**src/rtl/wb_arbiter.sv**
```systemverilog
`timescale 1ns/1ps
// wb_arbiter: write-back arbiter with destination-register scoreboard.
//
// Three execution units (bit0 ALU, bit1 FPU, bit2 MEM) compete for one
// register-file write port. A round-robin pointer picks the winner. The
// winning request is registered onto the write port one cycle later.
// A 64-entry pending scoreboard, indexed by {fmode, reg}, tracks issued
// destinations that have not yet been written back. It answers the issue
// check and two operand busy queries.
//
// Ports
//   clk, rstn                  clock, asynchronous active-low reset
//   req_valid/fmode/reg/data   per-requester write-back request
//   req_ready                  per-requester grant (combinational, one-hot or zero)
//   wb_hold                    suppresses all grants while high
//   wenable/wfmode/wreg/wdata  registered register-file write port
//   iss_valid/fmode/reg        issue request marking a destination pending
//   iss_ready                  issue accepted (combinational)
//   q_fmode/q_reg              two operand queries
//   q_busy                     per-query pending flag (combinational)
module wb_arbiter #(
    parameter int DW = 32
) (
    input  logic              clk,
    input  logic              rstn,
    input  logic [2:0]        req_valid,
    input  logic [2:0]        req_fmode,
    input  logic [14:0]       req_reg,
    input  logic [3*DW-1:0]   req_data,
    output logic [2:0]        req_ready,
    input  logic              wb_hold,
    output logic              wenable,
    output logic              wfmode,
    output logic [4:0]        wreg,
    output logic [DW-1:0]     wdata,
    input  logic              iss_valid,
    input  logic              iss_fmode,
    input  logic [4:0]        iss_reg,
    output logic              iss_ready,
    input  logic [1:0]        q_fmode,
    input  logic [9:0]        q_reg,
    output logic [1:0]        q_busy
);

    // Requester index reached by stepping 'off' places past 'ptr', modulo 3.
    function automatic logic [1:0] rr_index(input logic [1:0] ptr, input logic [1:0] off);
        logic [2:0] sum;
        logic [2:0] wrapped;
        sum = {1'b0, ptr} + {1'b0, off};
        if (sum >= 3'd3) begin
            wrapped = sum - 3'd3;
        end else begin
            wrapped = sum;
        end
        return wrapped[1:0];
    endfunction

    logic [1:0]    rr_ptr_r;
    logic          wenable_r;
    logic          wfmode_r;
    logic [4:0]    wreg_r;
    logic [DW-1:0] wdata_r;
    logic [63:0]   pending_r;

    logic [1:0]    cand_s;
    logic          grant_any_s;
    logic [1:0]    grant_idx_s;
    logic [2:0]    grant_s;
    logic          sel_fmode_s;
    logic [4:0]    sel_reg_s;
    logic [DW-1:0] sel_data_s;
    logic          write_s;

    logic [5:0]    iss_idx_s;
    logic          iss_zero_s;
    logic          iss_ready_s;
    logic          iss_fire_s;
    logic [63:0]   pending_next_s;
    logic [5:0]    q_idx0_s;
    logic [5:0]    q_idx1_s;

    assign wenable   = wenable_r;
    assign wfmode    = wfmode_r;
    assign wreg      = wreg_r;
    assign wdata     = wdata_r;
    assign req_ready = grant_s;
    assign iss_ready = iss_ready_s;

    // Round-robin search from rr_ptr; grants are forced off in reset and hold.
    always_comb begin
        cand_s      = 2'd0;
        grant_any_s = 1'b0;
        grant_idx_s = 2'd0;
        grant_s     = 3'b000;
        if (rstn && !wb_hold) begin
            for (int off = 0; off < 3; off++) begin
                cand_s = rr_index(rr_ptr_r, 2'(off));
                if (!grant_any_s && req_valid[cand_s]) begin
                    grant_any_s = 1'b1;
                    grant_idx_s = cand_s;
                end else begin
                    grant_any_s = grant_any_s;
                end
            end
            if (grant_any_s) begin
                grant_s = 3'b001 << grant_idx_s;
            end else begin
                grant_s = 3'b000;
            end
        end else begin
            grant_s = 3'b000;
        end
    end

    // Route the winning requester's fields toward the write port.
    always_comb begin
        sel_fmode_s = 1'b0;
        sel_reg_s   = 5'd0;
        sel_data_s  = {DW{1'b0}};
        case (grant_idx_s)
            2'd0: begin
                sel_fmode_s = req_fmode[0];
                sel_reg_s   = req_reg[4:0];
                sel_data_s  = req_data[DW-1:0];
            end
            2'd1: begin
                sel_fmode_s = req_fmode[1];
                sel_reg_s   = req_reg[9:5];
                sel_data_s  = req_data[2*DW-1:DW];
            end
            2'd2: begin
                sel_fmode_s = req_fmode[2];
                sel_reg_s   = req_reg[14:10];
                sel_data_s  = req_data[3*DW-1:2*DW];
            end
            default: begin
                sel_fmode_s = 1'b0;
                sel_reg_s   = 5'd0;
                sel_data_s  = {DW{1'b0}};
            end
        endcase
    end

    // Integer r0 is hard-wired zero: the handshake completes but nothing is written.
    assign write_s = grant_any_s & ~(~sel_fmode_s & (sel_reg_s == 5'd0));

    // Write port and round-robin pointer. Data fields only move on a real write.
    always_ff @(posedge clk or negedge rstn) begin
        if (!rstn) begin
            wenable_r <= 1'b0;
            wfmode_r  <= 1'b0;
            wreg_r    <= 5'd0;
            wdata_r   <= {DW{1'b0}};
            rr_ptr_r  <= 2'd0;
        end else begin
            wenable_r <= write_s;
            if (write_s) begin
                wfmode_r <= sel_fmode_s;
                wreg_r   <= sel_reg_s;
                wdata_r  <= sel_data_s;
            end else begin
                wfmode_r <= wfmode_r;
                wreg_r   <= wreg_r;
                wdata_r  <= wdata_r;
            end
            if (grant_any_s) begin
                rr_ptr_r <= rr_index(grant_idx_s, 2'd1);
            end else begin
                rr_ptr_r <= rr_ptr_r;
            end
        end
    end

    assign iss_idx_s   = {iss_fmode, iss_reg};
    assign iss_zero_s  = ~iss_fmode & (iss_reg == 5'd0);
    assign iss_ready_s = rstn & (iss_zero_s | ~pending_r[iss_idx_s]);
    assign iss_fire_s  = iss_valid & iss_ready_s & ~iss_zero_s;

    // Scoreboard update: clear is applied first so a same-cycle set wins.
    always_comb begin
        pending_next_s = pending_r;
        if (wenable_r) begin
            pending_next_s[{wfmode_r, wreg_r}] = 1'b0;
        end else begin
            pending_next_s = pending_next_s;
        end
        if (iss_fire_s) begin
            pending_next_s[iss_idx_s] = 1'b1;
        end else begin
            pending_next_s = pending_next_s;
        end
    end

    // Scoreboard register.
    always_ff @(posedge clk or negedge rstn) begin
        if (!rstn) begin
            pending_r <= 64'd0;
        end else begin
            pending_r <= pending_next_s;
        end
    end

    assign q_idx0_s = {q_fmode[0], q_reg[4:0]};
    assign q_idx1_s = {q_fmode[1], q_reg[9:5]};

    // Operand busy lookups; integer r0 always reads as free.
    always_comb begin
        q_busy = 2'b00;
        if (q_idx0_s == 6'd0) begin
            q_busy[0] = 1'b0;
        end else begin
            q_busy[0] = pending_r[q_idx0_s];
        end
        if (q_idx1_s == 6'd0) begin
            q_busy[1] = 1'b0;
        end else begin
            q_busy[1] = pending_r[q_idx1_s];
        end
    end

endmodule

```
**config.mk**
```make
export PLATFORM = asap7
export DESIGN_NAME = wb_arbiter
export DESIGN_NICKNAME = d
export VERILOG_FILES = /design/src/rtl/wb_arbiter.sv
export SDC_FILE = /design/constraint.sdc
export NUM_CORES = 1
export LEC_CHECK = 0
export ABC_CLOCK_PERIOD_IN_PS = 700
export BUFFER_PORTS_ARGS = -buffer_cell BUFx4_ASAP7_75t_R
export CAP_MARGIN = 20
export CELL_PAD_IN_SITES_DETAIL_PLACEMENT = 2
export CELL_PAD_IN_SITES_GLOBAL_PLACEMENT = 2
export CORE_ASPECT_RATIO = 1.2
export CORE_MARGIN = 1.5
export CORE_UTILIZATION = 39
export CORNER = TC
export DETAILED_ROUTE_END_ITERATION = 10
export PLACE_DENSITY = 0.89
export SLEW_MARGIN = 20
export SYNTH_ARGS = -nofsm -noshare
export SYNTH_HDL_FRONTEND = slang
export SYNTH_SLANG_ARGS = --single-unit
export TNS_END_PERCENT = 100
```
**constraint.sdc**
```tcl
# times in ps, capacitances in fF
create_clock -name clk -period 700 [get_ports clk]
set_clock_uncertainty 10 [all_clocks]
set_input_delay 70 -clock clk [delete_from_list [all_inputs] [get_ports clk]]
set_output_delay 70 -clock clk [all_outputs]
set_load 10 [all_outputs]
```
**After elaboration in Yosys (flattened, before gate mapping)**

Index checks and enable logic that the tools add are counted.

- Input bits: 139
- Word-level logic and storage cells: 101
- Flip-flop bits (word level): 105
- Output and inout port bits: 45

- Eq/ne operators: 2
- Add/sub/neg operators: 7
- Multiplexer cells: 44
- Shifts and indexed selects: 1
- Bitwise gates (word level): 15
- Reduce and logical (&&, ||, !) cells: 13
- $lt $le $gt $ge: 13

Operators by type and width:

| operator | number |
|---|---|
| 64-bit two-way mux | 2 |
| 32-bit one-hot mux with 3 select lines | 1 |
| 64-bit bitwise AND | 1 |
| 64-bit inverter | 1 |
| 64-bit OR | 1 |
| 6-bit by 7-bit < comparator with 1-bit output (second input constant) | 4 |
| 2-bit two-way mux | 12 |
| 1-bit binary-select mux with 6-bit select | 3 |
| 1-bit two-way mux | 17 |
| 5-bit one-hot mux with 3 select lines | 1 |
| 1-bit demux with 6-bit select | 2 |
| 6-bit by 1-bit greater-or-equal comparator with 1-bit output (second input constant) | 2 |
| 6-bit zero test | 2 |
| 5-bit zero test | 2 |
| 3-bit by 2-bit greater-or-equal comparator with 1-bit output (second input constant) | 3 |
| 2-bit by 3-bit < comparator with 1-bit output (second input constant) | 3 |
| 2-bit subtractor (second input constant) | 4 |
| 2-bit by 1-bit adder with 3-bit output (second input constant) | 2 |
| 1-bit bitwise AND | 6 |
| 1-bit binary-select mux with 2-bit select | 3 |
| 3-bit two-way mux | 2 |
| 1-bit logical AND | 5 |
| 1-bit inverter | 5 |
| 2-bit by 2-bit adder with 3-bit output (second input constant) | 1 |
| 8 further kinds | 10 |

**Depth between registers and ports, before layout**

Gate-level depths: netlist of the first run.

- Depth after elaboration: 22
- Depth in mapped cells: 11
- Mapped depth without buffers: 9

**Least setup slack after synthesis of the first run**

No wires, ideal clock.

- Kind: input to output
- Start: in iss_reg[1]
- End: out iss_ready
- Setup slack: 263.8 ps
- Data required time: 620.0 ps
- Path buffers: 4
- Stages: 10
- Arrival: 356.2 ps
- Path through: BUFx3 > BUFx3 > AND2x2 > OA211x2 > OR4x1 > NAND2x1 > AND4x1 > BUFx6f > BUFx3 > OA21x2

- Word-level cells in the longest chain between the ends: 5
- Elaborated cells between the ends (all ways): 7
- Those cells by class: 2 x mux; 4 x bitwise; 1 x reduce/logical

Ends and longest elaborated chain:

| item | line | source |
|---|---|---|
| start, declared | 38 | `input logic [4:0] iss_reg,` |
| 1-bit binary-select mux with 6-bit select | 176 | `assign iss_ready_s = rstn & (iss_zero_s \| ~pending_r[iss_idx_s]);` |
| 1-bit two-way mux (implied by the code) | 176 |  |
| 1-bit inverter | 176 |  |
| 1-bit OR * | 176 |  |
| 1-bit bitwise AND * | 176 |  |
| end, declared | 39 | `output logic iss_ready,` |

Mark *: on every way between the ends. The rest lies on a longest branch, timed or not. The select of a mux whose other input is x is not followed.

**Worst setup path after layout of the first run**

- Start: reg rr_ptr_r[0]
- End: reg wreg_r[1] (netlist: wreg[1])

- Word-level cells in the longest chain between the ends: 22
- Elaborated cells between the ends (all ways): 46
- Those cells by class: 5 x add/sub; 3 x order compare; 2 x eq/ne; 26 x mux; 4 x bitwise; 6 x reduce/logical

Ends and longest elaborated chain:

| item | line | source |
|---|---|---|
| start, declared | 58 | `logic [1:0] rr_ptr_r;` |
| start signal, assigned | 167 | `rr_ptr_r <= rr_index(grant_idx_s, 2'd1);` |
| start signal, assigned | 169 | `rr_ptr_r <= rr_ptr_r;` |
| branches (longest 21 deep; another with 2-bit by 1-bit adder with 3-bit output) | - |  |
| 1-bit bitwise AND * | 145 | `assign write_s = grant_any_s & ~(~sel_fmode_s & (sel_reg_s == 5'd0));` |
| net write_s | 72 | `logic write_s;` |
| end signal, assigned | 159 | `wreg_r <= sel_reg_s;` |
| end signal, assigned | 163 | `wreg_r <= wreg_r;` |
| end, declared | 61 | `logic [4:0] wreg_r;` |

Mark *: on every way through the listed nets, which the timed path passes. The select of a mux whose other input is x is not followed.
A chain may end at the register's enable or synchronous reset.

==> results summary, run 1 <==
The run finished with clean final reports. The number of setup buffers added after CTS is 0. The starting utilization of the core area is 0.396. The top-area cell type share of the netlist area came out at 0.299. Among all flip-flop cells after synthesis, the most frequent one is DFFASRHQNx1_ASAP7_75t_R. The row count came out at 74. The minimum setup slack among reg-to-reg paths is 165 ps.

The detailed-route wire length per cell is 3.10 um. The estimated wirelength of the detail-placed design came out at 3520 um. The global-route wire length before repair came out at 6810 um.

The power density normalized to cell area is 4350 mW/mm2. Max-cap violations in this run came to 0. The total via count in the routed design is 12.0k. The top-level port count is 184.

In this run the deepest clock path goes through 2 buffers. The completed layout was analyzed and its total power is 0.000674 W. 0 antenna diodes ended up in the layout. The final critical delay including setup and external delays is 535 ps. Summing every instance area after synthesis gives 133 um2.

The share of layout cells above drive strength 1 is 0.297. Measured in cells, the most critical reg-to-reg path has a length of 9. The internal power came out at 0.000366 W. In the routed design, unresolved DRC markers number 0. STA classifies the critical path startpoint as a flop.

In this run the critical register-to-register path is launched from rr_ptr_r[0]. Routability-driven placement finished with a final weighted congestion of 0.610. The post-synthesis average cell area is 0.118 um2. TritonCTS built the clock tree.

The setup total negative slack is 0 ps. The first element of the critical path is rr_ptr_r[0]. The kind of cell with the highest combined delay along the critical path is simple AND/OR/NAND/NOR gates. The arrival time of data at the critical path endpoint came out at 574 ps. The switching share of power came out at 0.457. The most numerous cell type found on the critical path is NAND2x1_ASAP7_75t_R. The count of H-tree levels built during CTS is 3. For this run, the total global-route usage over all layers was measured as 0.118.

The most common cell in the netlist is AND3x1_ASAP7_75t_R. The transition at the pin with the smallest max-transition slack came out at 238 ps. The post-CTS resize count came out at 0. The height of the die is 23.2 um. The total of buffers placed on input and output ports is 183. The share of synthesized area occupied by flip-flops and latches is 0.299. The finished layout holds 1478 standard cells, fillers aside.

The fmax is 1.87 GHz. Summed over all layers, the routed wires come to 4580 um. The clock power share is 0.154. Setup repair after global routing left no endpoint under its margin. By count the netlist is led by AND3x1_ASAP7_75t_R, AO21x1_ASAP7_75t_R, INVx1_ASAP7_75t_R. Sorting the synthesized cells by area gives the leading types as DFFASRHQNx1_ASAP7_75t_R, AND3x1_ASAP7_75t_R, AO21x1_ASAP7_75t_R. The number of pins with negative max-slew slack in the final report came to 0. The number of synthesized register bits is 105. The total CTS buffers is 9. In the final routing, the length of wire on M2 measures 1610 um. The net switching power of the design is 0.000308 W.

The die is 19.9 um wide. In this run the critical register-to-register path is captured at wreg[1]. The data required time at the worst endpoint came out at 739 ps. Setup violations remaining at the end of the flow were counted as 0.

At the end of the flow, the number of nets in the layout was 1464. The class of the most critical hold timing path is input pin to asynchronous set/reset pin. The reported leakage power is 114 nW. The worst setup path is of the flop to flop kind. The wire length on M4 is 523 um. The count of nets left with antenna violations once routing finished came out at 0. The number of global-route vias before repair is 11.5k.

The global route total overflow is 0. The clock network latency to the later pin of the worst-skew pair is 69 ps. The worst path buffer plus inverter count is 2. For this block, the initial DRC count from the detailed router was 372. DFFASRHQNx1_ASAP7_75t_R takes more of the synthesized area than any other cell. The maximum number of pins on one net before global-route repair is 91.

The number of sinks on the clock net is 105. The critical path ends at wreg[1]. The clock-pin transition on the worst setup and hold timing paths came out at 29 ps. The critical path's slowest cell is NOR3x1_ASAP7_75t_R.

The highest cell delay on the worst timing path is 107 ps. The via-per-instance ratio is 8.14. The final critical-path share of the clock period is 0.764. The first-pass detailed-route iteration total is 4. The floorplan core area came out at 337 um2. The count of placed standard cells including taps is 1461. The signal on the critical path passes through NAND2x1, AO21x1, BUFx3, NAND2x1, OA211x2, NOR3x1, AO31x2, INVx1, OAI22x1. The overall die area came out at 462 um2.

STA classifies the critical path endpoint as a flop. The proportion of synthesized flip-flops having asynchronous set or reset came out at 1.00. Relative to the synthesized area, the layout overhead comes to 16.4%. The routed length on M3 is 2340 um. The sequential fraction of design power is 0.322. Across the VDD grid, the largest voltage drop is 925 uV. The warning count from the yosys run came out at 1. The cell chosen for the clock root is BUFx4_ASAP7_75t_R.

The number of hold violations in the final report was 0. The number of different library cells in the post-synthesis netlist is 36. The maximum fanout along the worst path is 39. The instance count on the critical path came out at 9. The share of total power dissipated in combinational logic is 0.523.

The headroom to the max-slew limit came out at 0.258. The cell count after synthesis came out at 1125.
-- flip-flops by register name (all words and copies together) (netlist names) --
name / cells
pending_r: 64
wdata: 32
wreg: 5
rr_ptr_r: 2
wenable: 1
wfmode: 1
-- cells by family (layout without fill, tap and decap cells) --
group                  Yosys count  count (layout)  share of synthesized area
DFF                            105             105                      0.299
and+or+nand+nor                423             423                      0.289
AOI/OAI and AO/OA              367             367                      0.308
other                            1             105                   0.000328
buffers and inverters          229             330                      0.104
-- layer usage --
layer | part of all wire | vias up | track usage
M7 | 0 | - | 0
M6 | 0 | 0 | 0
M5 | 0.023 | 0 | 0.0224
M4 | 0.11 | 87 | 0.0532
M3 | 0.51 | 718 | 0.252
M2 | 0.35 | 6844 | 0.246
M1 | - | 4383 | -
-- cells in the final DEF, fill, tap and decap left out, types with 3 or more instances in the layout --
cell / instances
OA22x2_ASAP7_75t_R: 35
AO32x1_ASAP7_75t_R: 56
TIEHIx1_ASAP7_75t_R: 105
OR3x2_ASAP7_75t_R: 3
BUFx4_ASAP7_75t_R: 192
OAI21x1_ASAP7_75t_R: 5
OR3x1_ASAP7_75t_R: 73
AO221x1_ASAP7_75t_R: 4
INVx1_ASAP7_75t_R: 117
DFFASRHQNx1_ASAP7_75t_R: 105
NOR3x1_ASAP7_75t_R: 3
NOR2x1_ASAP7_75t_R: 23
AND2x2_ASAP7_75t_R: 28
OR4x1_ASAP7_75t_R: 39
AND3x2_ASAP7_75t_R: 29
AO21x1_ASAP7_75t_R: 120
OA21x2_ASAP7_75t_R: 8
AO31x2_ASAP7_75t_R: 3
AND3x1_ASAP7_75t_R: 125
AOI22x1_ASAP7_75t_R: 3
OA211x2_ASAP7_75t_R: 71
BUFx3_ASAP7_75t_R: 8
AND4x1_ASAP7_75t_R: 6
AOI21x1_ASAP7_75t_R: 54
NAND2x1_ASAP7_75t_R: 90
INVx2_ASAP7_75t_R: 4
-- repair_timing --
| action | in CTS | in global routing |
|---|---|---|
| hold buffers | 1 | 0 |
| endpoints found under the setup margin | 0 | 0 |
| endpoints found under the hold margin | 21 | 0 |
-- power groups by stage --
stage | combinational [W] | sequential [W] | clock, W
global placement | 0.000347 | 0.000221 | 0
floorplan | 0.000279 | 0.000212 | 0
global route | 0.000366 | 0.000220 | 0.000110
finish | 0.000353 | 0.000217 | 0.000104
CTS | 0.000353 | 0.000217 | 0.000104
detailed placement | 0.000351 | 0.000222 | 0
-- area by class of cell --
type	instances	area [um2]
fill	2314	182
sequential	105	39.8
tie	105	4.59
inverter	121	5.35
tap	148	4.32
clock inverter	3	0.262
multi-input combinational	790	79.5
clock buffer	13	1.55
timing repair buffer	193	19.6
-- metrics by stage --
step	utilization	setup slack, ps	area [um2]	hold slack [ps]
3_3_place_gp	0.455	177	153	47.5
6_report	0.460	165	155	13.5
4_1_cts	0.460	172	155	10.8
2_1_floorplan	-	264	138	38.8
5_1_grt	0.460	146	155	9.75
3_5_place_dp	0.455	173	153	48.5
-- worst min-delay path by stage --
stage	from	end	slack [ps]	cells after the start
2_1_floorplan	rstn	pending_r[0]	39	0
3_3_place_gp	pending_r[0]	pending_r[0]	47	1
3_5_place_dp	pending_r[0]	pending_r[0]	48	1
4_1_cts	rstn	wdata[8]	11	2
5_1_grt	rstn	wdata[7]	10	2
6_report	rstn	wdata[7]	13	2
(Power assumes the default switching activity.)
==> run 2: changes to the inputs <==
ABC_CLOCK_PERIOD_IN_PS = 495   (was 700)
CORE_UTILIZATION = 36   (was 39)
PLACE_DENSITY = 0.83   (was 0.89)
clock period = 495 ps   (was 700 ps; I/O delays follow)
==> run 2 against run 1 <==
  * Register-to-register slack worse by 120 ps
  * Flip-flop and latch count did not move
  * Sequential share of layout area fell by 0.33 points
  * Die area increased by 7.1%
  * Wire length up 1.8%
  * Largest power group unchanged
==> results summary, run 2 (same netlist as run 1, synthesis figures left out) <==
The run finished with clean final reports. The number of filler instances in the final layout came out at 2449 (+5.8%). The transition at the pin with the smallest max-transition slack came to 236 ps (-1.65 ps).

The placed cell area came out at 155 um2 (+1.2%). The most numerous cell type found on the critical path is NAND2x1_ASAP7_75t_R. The switching share of power is 0.454 (-0.00293). The net switching power of the design is 0.000435 W (+41%). The number of antenna-violating nets in the routed design came out at 0 (unchanged). The power density normalized to cell area came to 6100 mW/mm2 (+40%).

The maximum fanout along the worst path is 22 (-44%). The global route total overflow is 0 (unchanged). The final critical delay including setup and external delays is 454 ps (-80.7 ps). The post-CTS resize count is 0 (unchanged). Walking the worst path, the cells encountered are NAND2x1, AO21x1, NAND2x1, OA211x2, OR3x2, BUFx6f, OR4x1, AND3x1. The area of the multi-input gates is 79.5 um2 (unchanged).

The detailed-route wire length per cell is 3.10 um (about the same). The total routing usage reported by global routing came to 0.111 (-0.00749). The count of nets after finishing came out at 1486 (+1.5%). The headroom to the max-slew limit came to 0.263 (+0.00516). The number of setup violations in the final report came out at 0 (unchanged). The final cell area excluding filler cells came out at 157 um2 (+1.3%). The global-route wire length before repair is 6930 um (+1.8%). The estimated wirelength of the detail-placed design is 3610 um (+2.6%). CTS placed an instance of BUFx4_ASAP7_75t_R at the clock tree root. The setup total negative slack was 0 ps (unchanged). The register area came out at 39.8 um2 (unchanged). The arrival time of data at the critical path endpoint came out at 510 ps (-64 ps). The final worst setup slack is 40.7 ps (-124 ps). The total of buffers placed on input and output ports came out at 183 (unchanged). The starting utilization of the core area came out at 0.366 (-0.0295). The maximum vdd drop came to 1360 uV (+48%). The number of max-cap violations is 0 (unchanged). The internal power came out at 0.000523 W (+43%). The highest cell delay on the worst timing path came to 84 ps (-22 ps). In the layout the commonest cells are BUFx4_ASAP7_75t_R, AND3x1_ASAP7_75t_R, AO21x1_ASAP7_75t_R, INVx1_ASAP7_75t_R. The top-level port count is 184 (unchanged).

The row count is 77 (+4.1%). The number of global-route vias before repair was 11.6k (+0.70%). The final critical-path share of the clock period is 0.918 (+0.153).

The library cell used most frequently in the layout, excluding fill and tap cells, is BUFx4_ASAP7_75t_R. The total CTS buffers is 9 (unchanged). The setup path with the least slack is of type flop to flop. Among cell families on the critical path, the largest total delay comes from simple AND/OR/NAND/NOR gates. The flip-flop count of the largest register after layout is 64 (unchanged). The buffer depth of the longest clock path came out at 2 (unchanged). The wire length after detailed routing came out at 4660 um (+1.8%). The share of layout cells above drive strength 1 is 0.308 (+0.0114). The worst path buffer plus inverter count is 1 (-1). The number of sinks on the clock net is 105 (unchanged). The setup slack at placement came out at 52.2 ps (-121 ps). The die span in x was 20.6 um (+3.5%). The data required time at the worst endpoint is 551 ps (-188 ps). In this run the worst hold path is classified as input pin to flop. The clock-pin transition on the worst setup and hold timing paths came out at 28 ps (about the same). Setup repair after global routing left no endpoint under its margin. STA classifies the critical path startpoint as a flop.

The weighted congestion at the end of routability-driven global placement is 0.619 (+1.4%). The first-pass detailed-route iteration total came out at 4 (unchanged). The fraction of power consumed by combinational cells is 0.530 (+0.007).

The number of hold violations in the final report came to 0 (unchanged). The fmax is 2.20 GHz (+18%). The overall die area is 495 um2 (+7.1%). The area added between synthesis and finish is 17.9%. The count of H-tree levels built during CTS is 3 (unchanged). The number of diodes was 0 (unchanged). The total via count in the routed design is 12.2k (+1.8%).

The slowest stage of the critical path is the DFFASRHQNx1_ASAP7_75t_R cell. The reported leakage power is 117 nW (+2.3%). The via-per-instance ratio is 8.13 (-0.12%).

The height of the die came out at 24.1 um (+3.6%). More flip-flops sit in one register than any other, and that register is pending_r. The floorplan core area was 364 um2 (+8.1%). TritonCTS built the clock tree. The number of pins with negative max-slew slack in the final report is 0 (unchanged). The initial DRC count is 334 (-10%). The sequential fraction of design power came out at 0.320 (-0.002). The clock network latency to the later pin of the worst-skew pair is 72 ps (+2 ps). The final routed DRC violation total came to 0 (unchanged). The clock power share came out at 0.150 (-0.004).

The maximum number of pins on one net before global-route repair is 66 (-27%). STA classifies the critical path endpoint as a flop.
-- run 2: cell type report --
cell class | instances | share of cell area
Clock buffer | 15 | 0.0103
Tie cell | 105 | 0.0292
Tap cell | 154 | 0.0286
Clock inverter | 1 | 0.000557
Sequential cell | 105 | 0.253
Inverter | 121 | 0.0341
Timing Repair Buffer | 215 | 0.137
Multi-Input combinational cell | 790 | 0.506
-- run 2: worst paths after layout --
| path | from | to | slack, ps | cells past startpoint |
|---|---|---|---|---|
| min reg2reg | pending_r[0] | pending_r[0] | 45 | 1 |
| max reg2reg | rr_ptr_r[0] | wdata[0] | 41 | 8 |
| min | req_valid[0] | rr_ptr_r[0] | 13 | 3 |
| min in group asynchronous | rstn | pending_r[27] | 18 | 3 |
| max in group asynchronous | rstn | pending_r[49] | 374 | 3 |
| max | rr_ptr_r[0] | wdata[0] | 41 | 8 |
-- run 2: layer usage --
layer / vias to the layer above / global-route usage / wire length, um
M2: 6985 / 0.228 / 1690
M7: - / 0 / 0
M3: 729 / 0.233 / 2340
M1: 4427 / - / -
M6: 0 / 0 / 0
M5: 0 / 0.0215 / 115
M4: 104 / 0.0549 / 518
-- run 2: stage by stage --
step                      cells  utilization  total power (W)  hold WS (ps)
after floorplan            1229            -         0.000694          18.3
after CTS                  1505        0.432         0.000959         0.896
after detailed placement   1484        0.426         0.000818          46.9
after global placement     1484        0.426         0.000813          45.5
after global routing       1506        0.432         0.000990          7.02
final                      1506        0.432         0.000958          13.5
-- run 2: repair_timing --
action / in CTS / in global routing
setup buffers: 0 / 0
hold endpoints to repair: 18 / 1
hold buffers: 5 / 1
-- run 2: power groups by stage --
stage / Clock [W] / Combinational (W) / Sequential, W
6_report: 0.000144 / 0.000508 / 0.000307
3_3_place_gp: 0 / 0.000501 / 0.000312
2_1_floorplan: 0 / 0.000394 / 0.000300
3_5_place_dp: 0 / 0.000505 / 0.000313
4_1_cts: 0.000144 / 0.000508 / 0.000306
5_1_grt: 0.000152 / 0.000528 / 0.000310
-- run 2: worst min-delay path: cells and delay by family --
kind | cells | cell delay, ps
buffers and inverters | 1 | 24
AOI/OAI and AO/OA | 1 | 19
and+or+nand+nor | 1 | 19
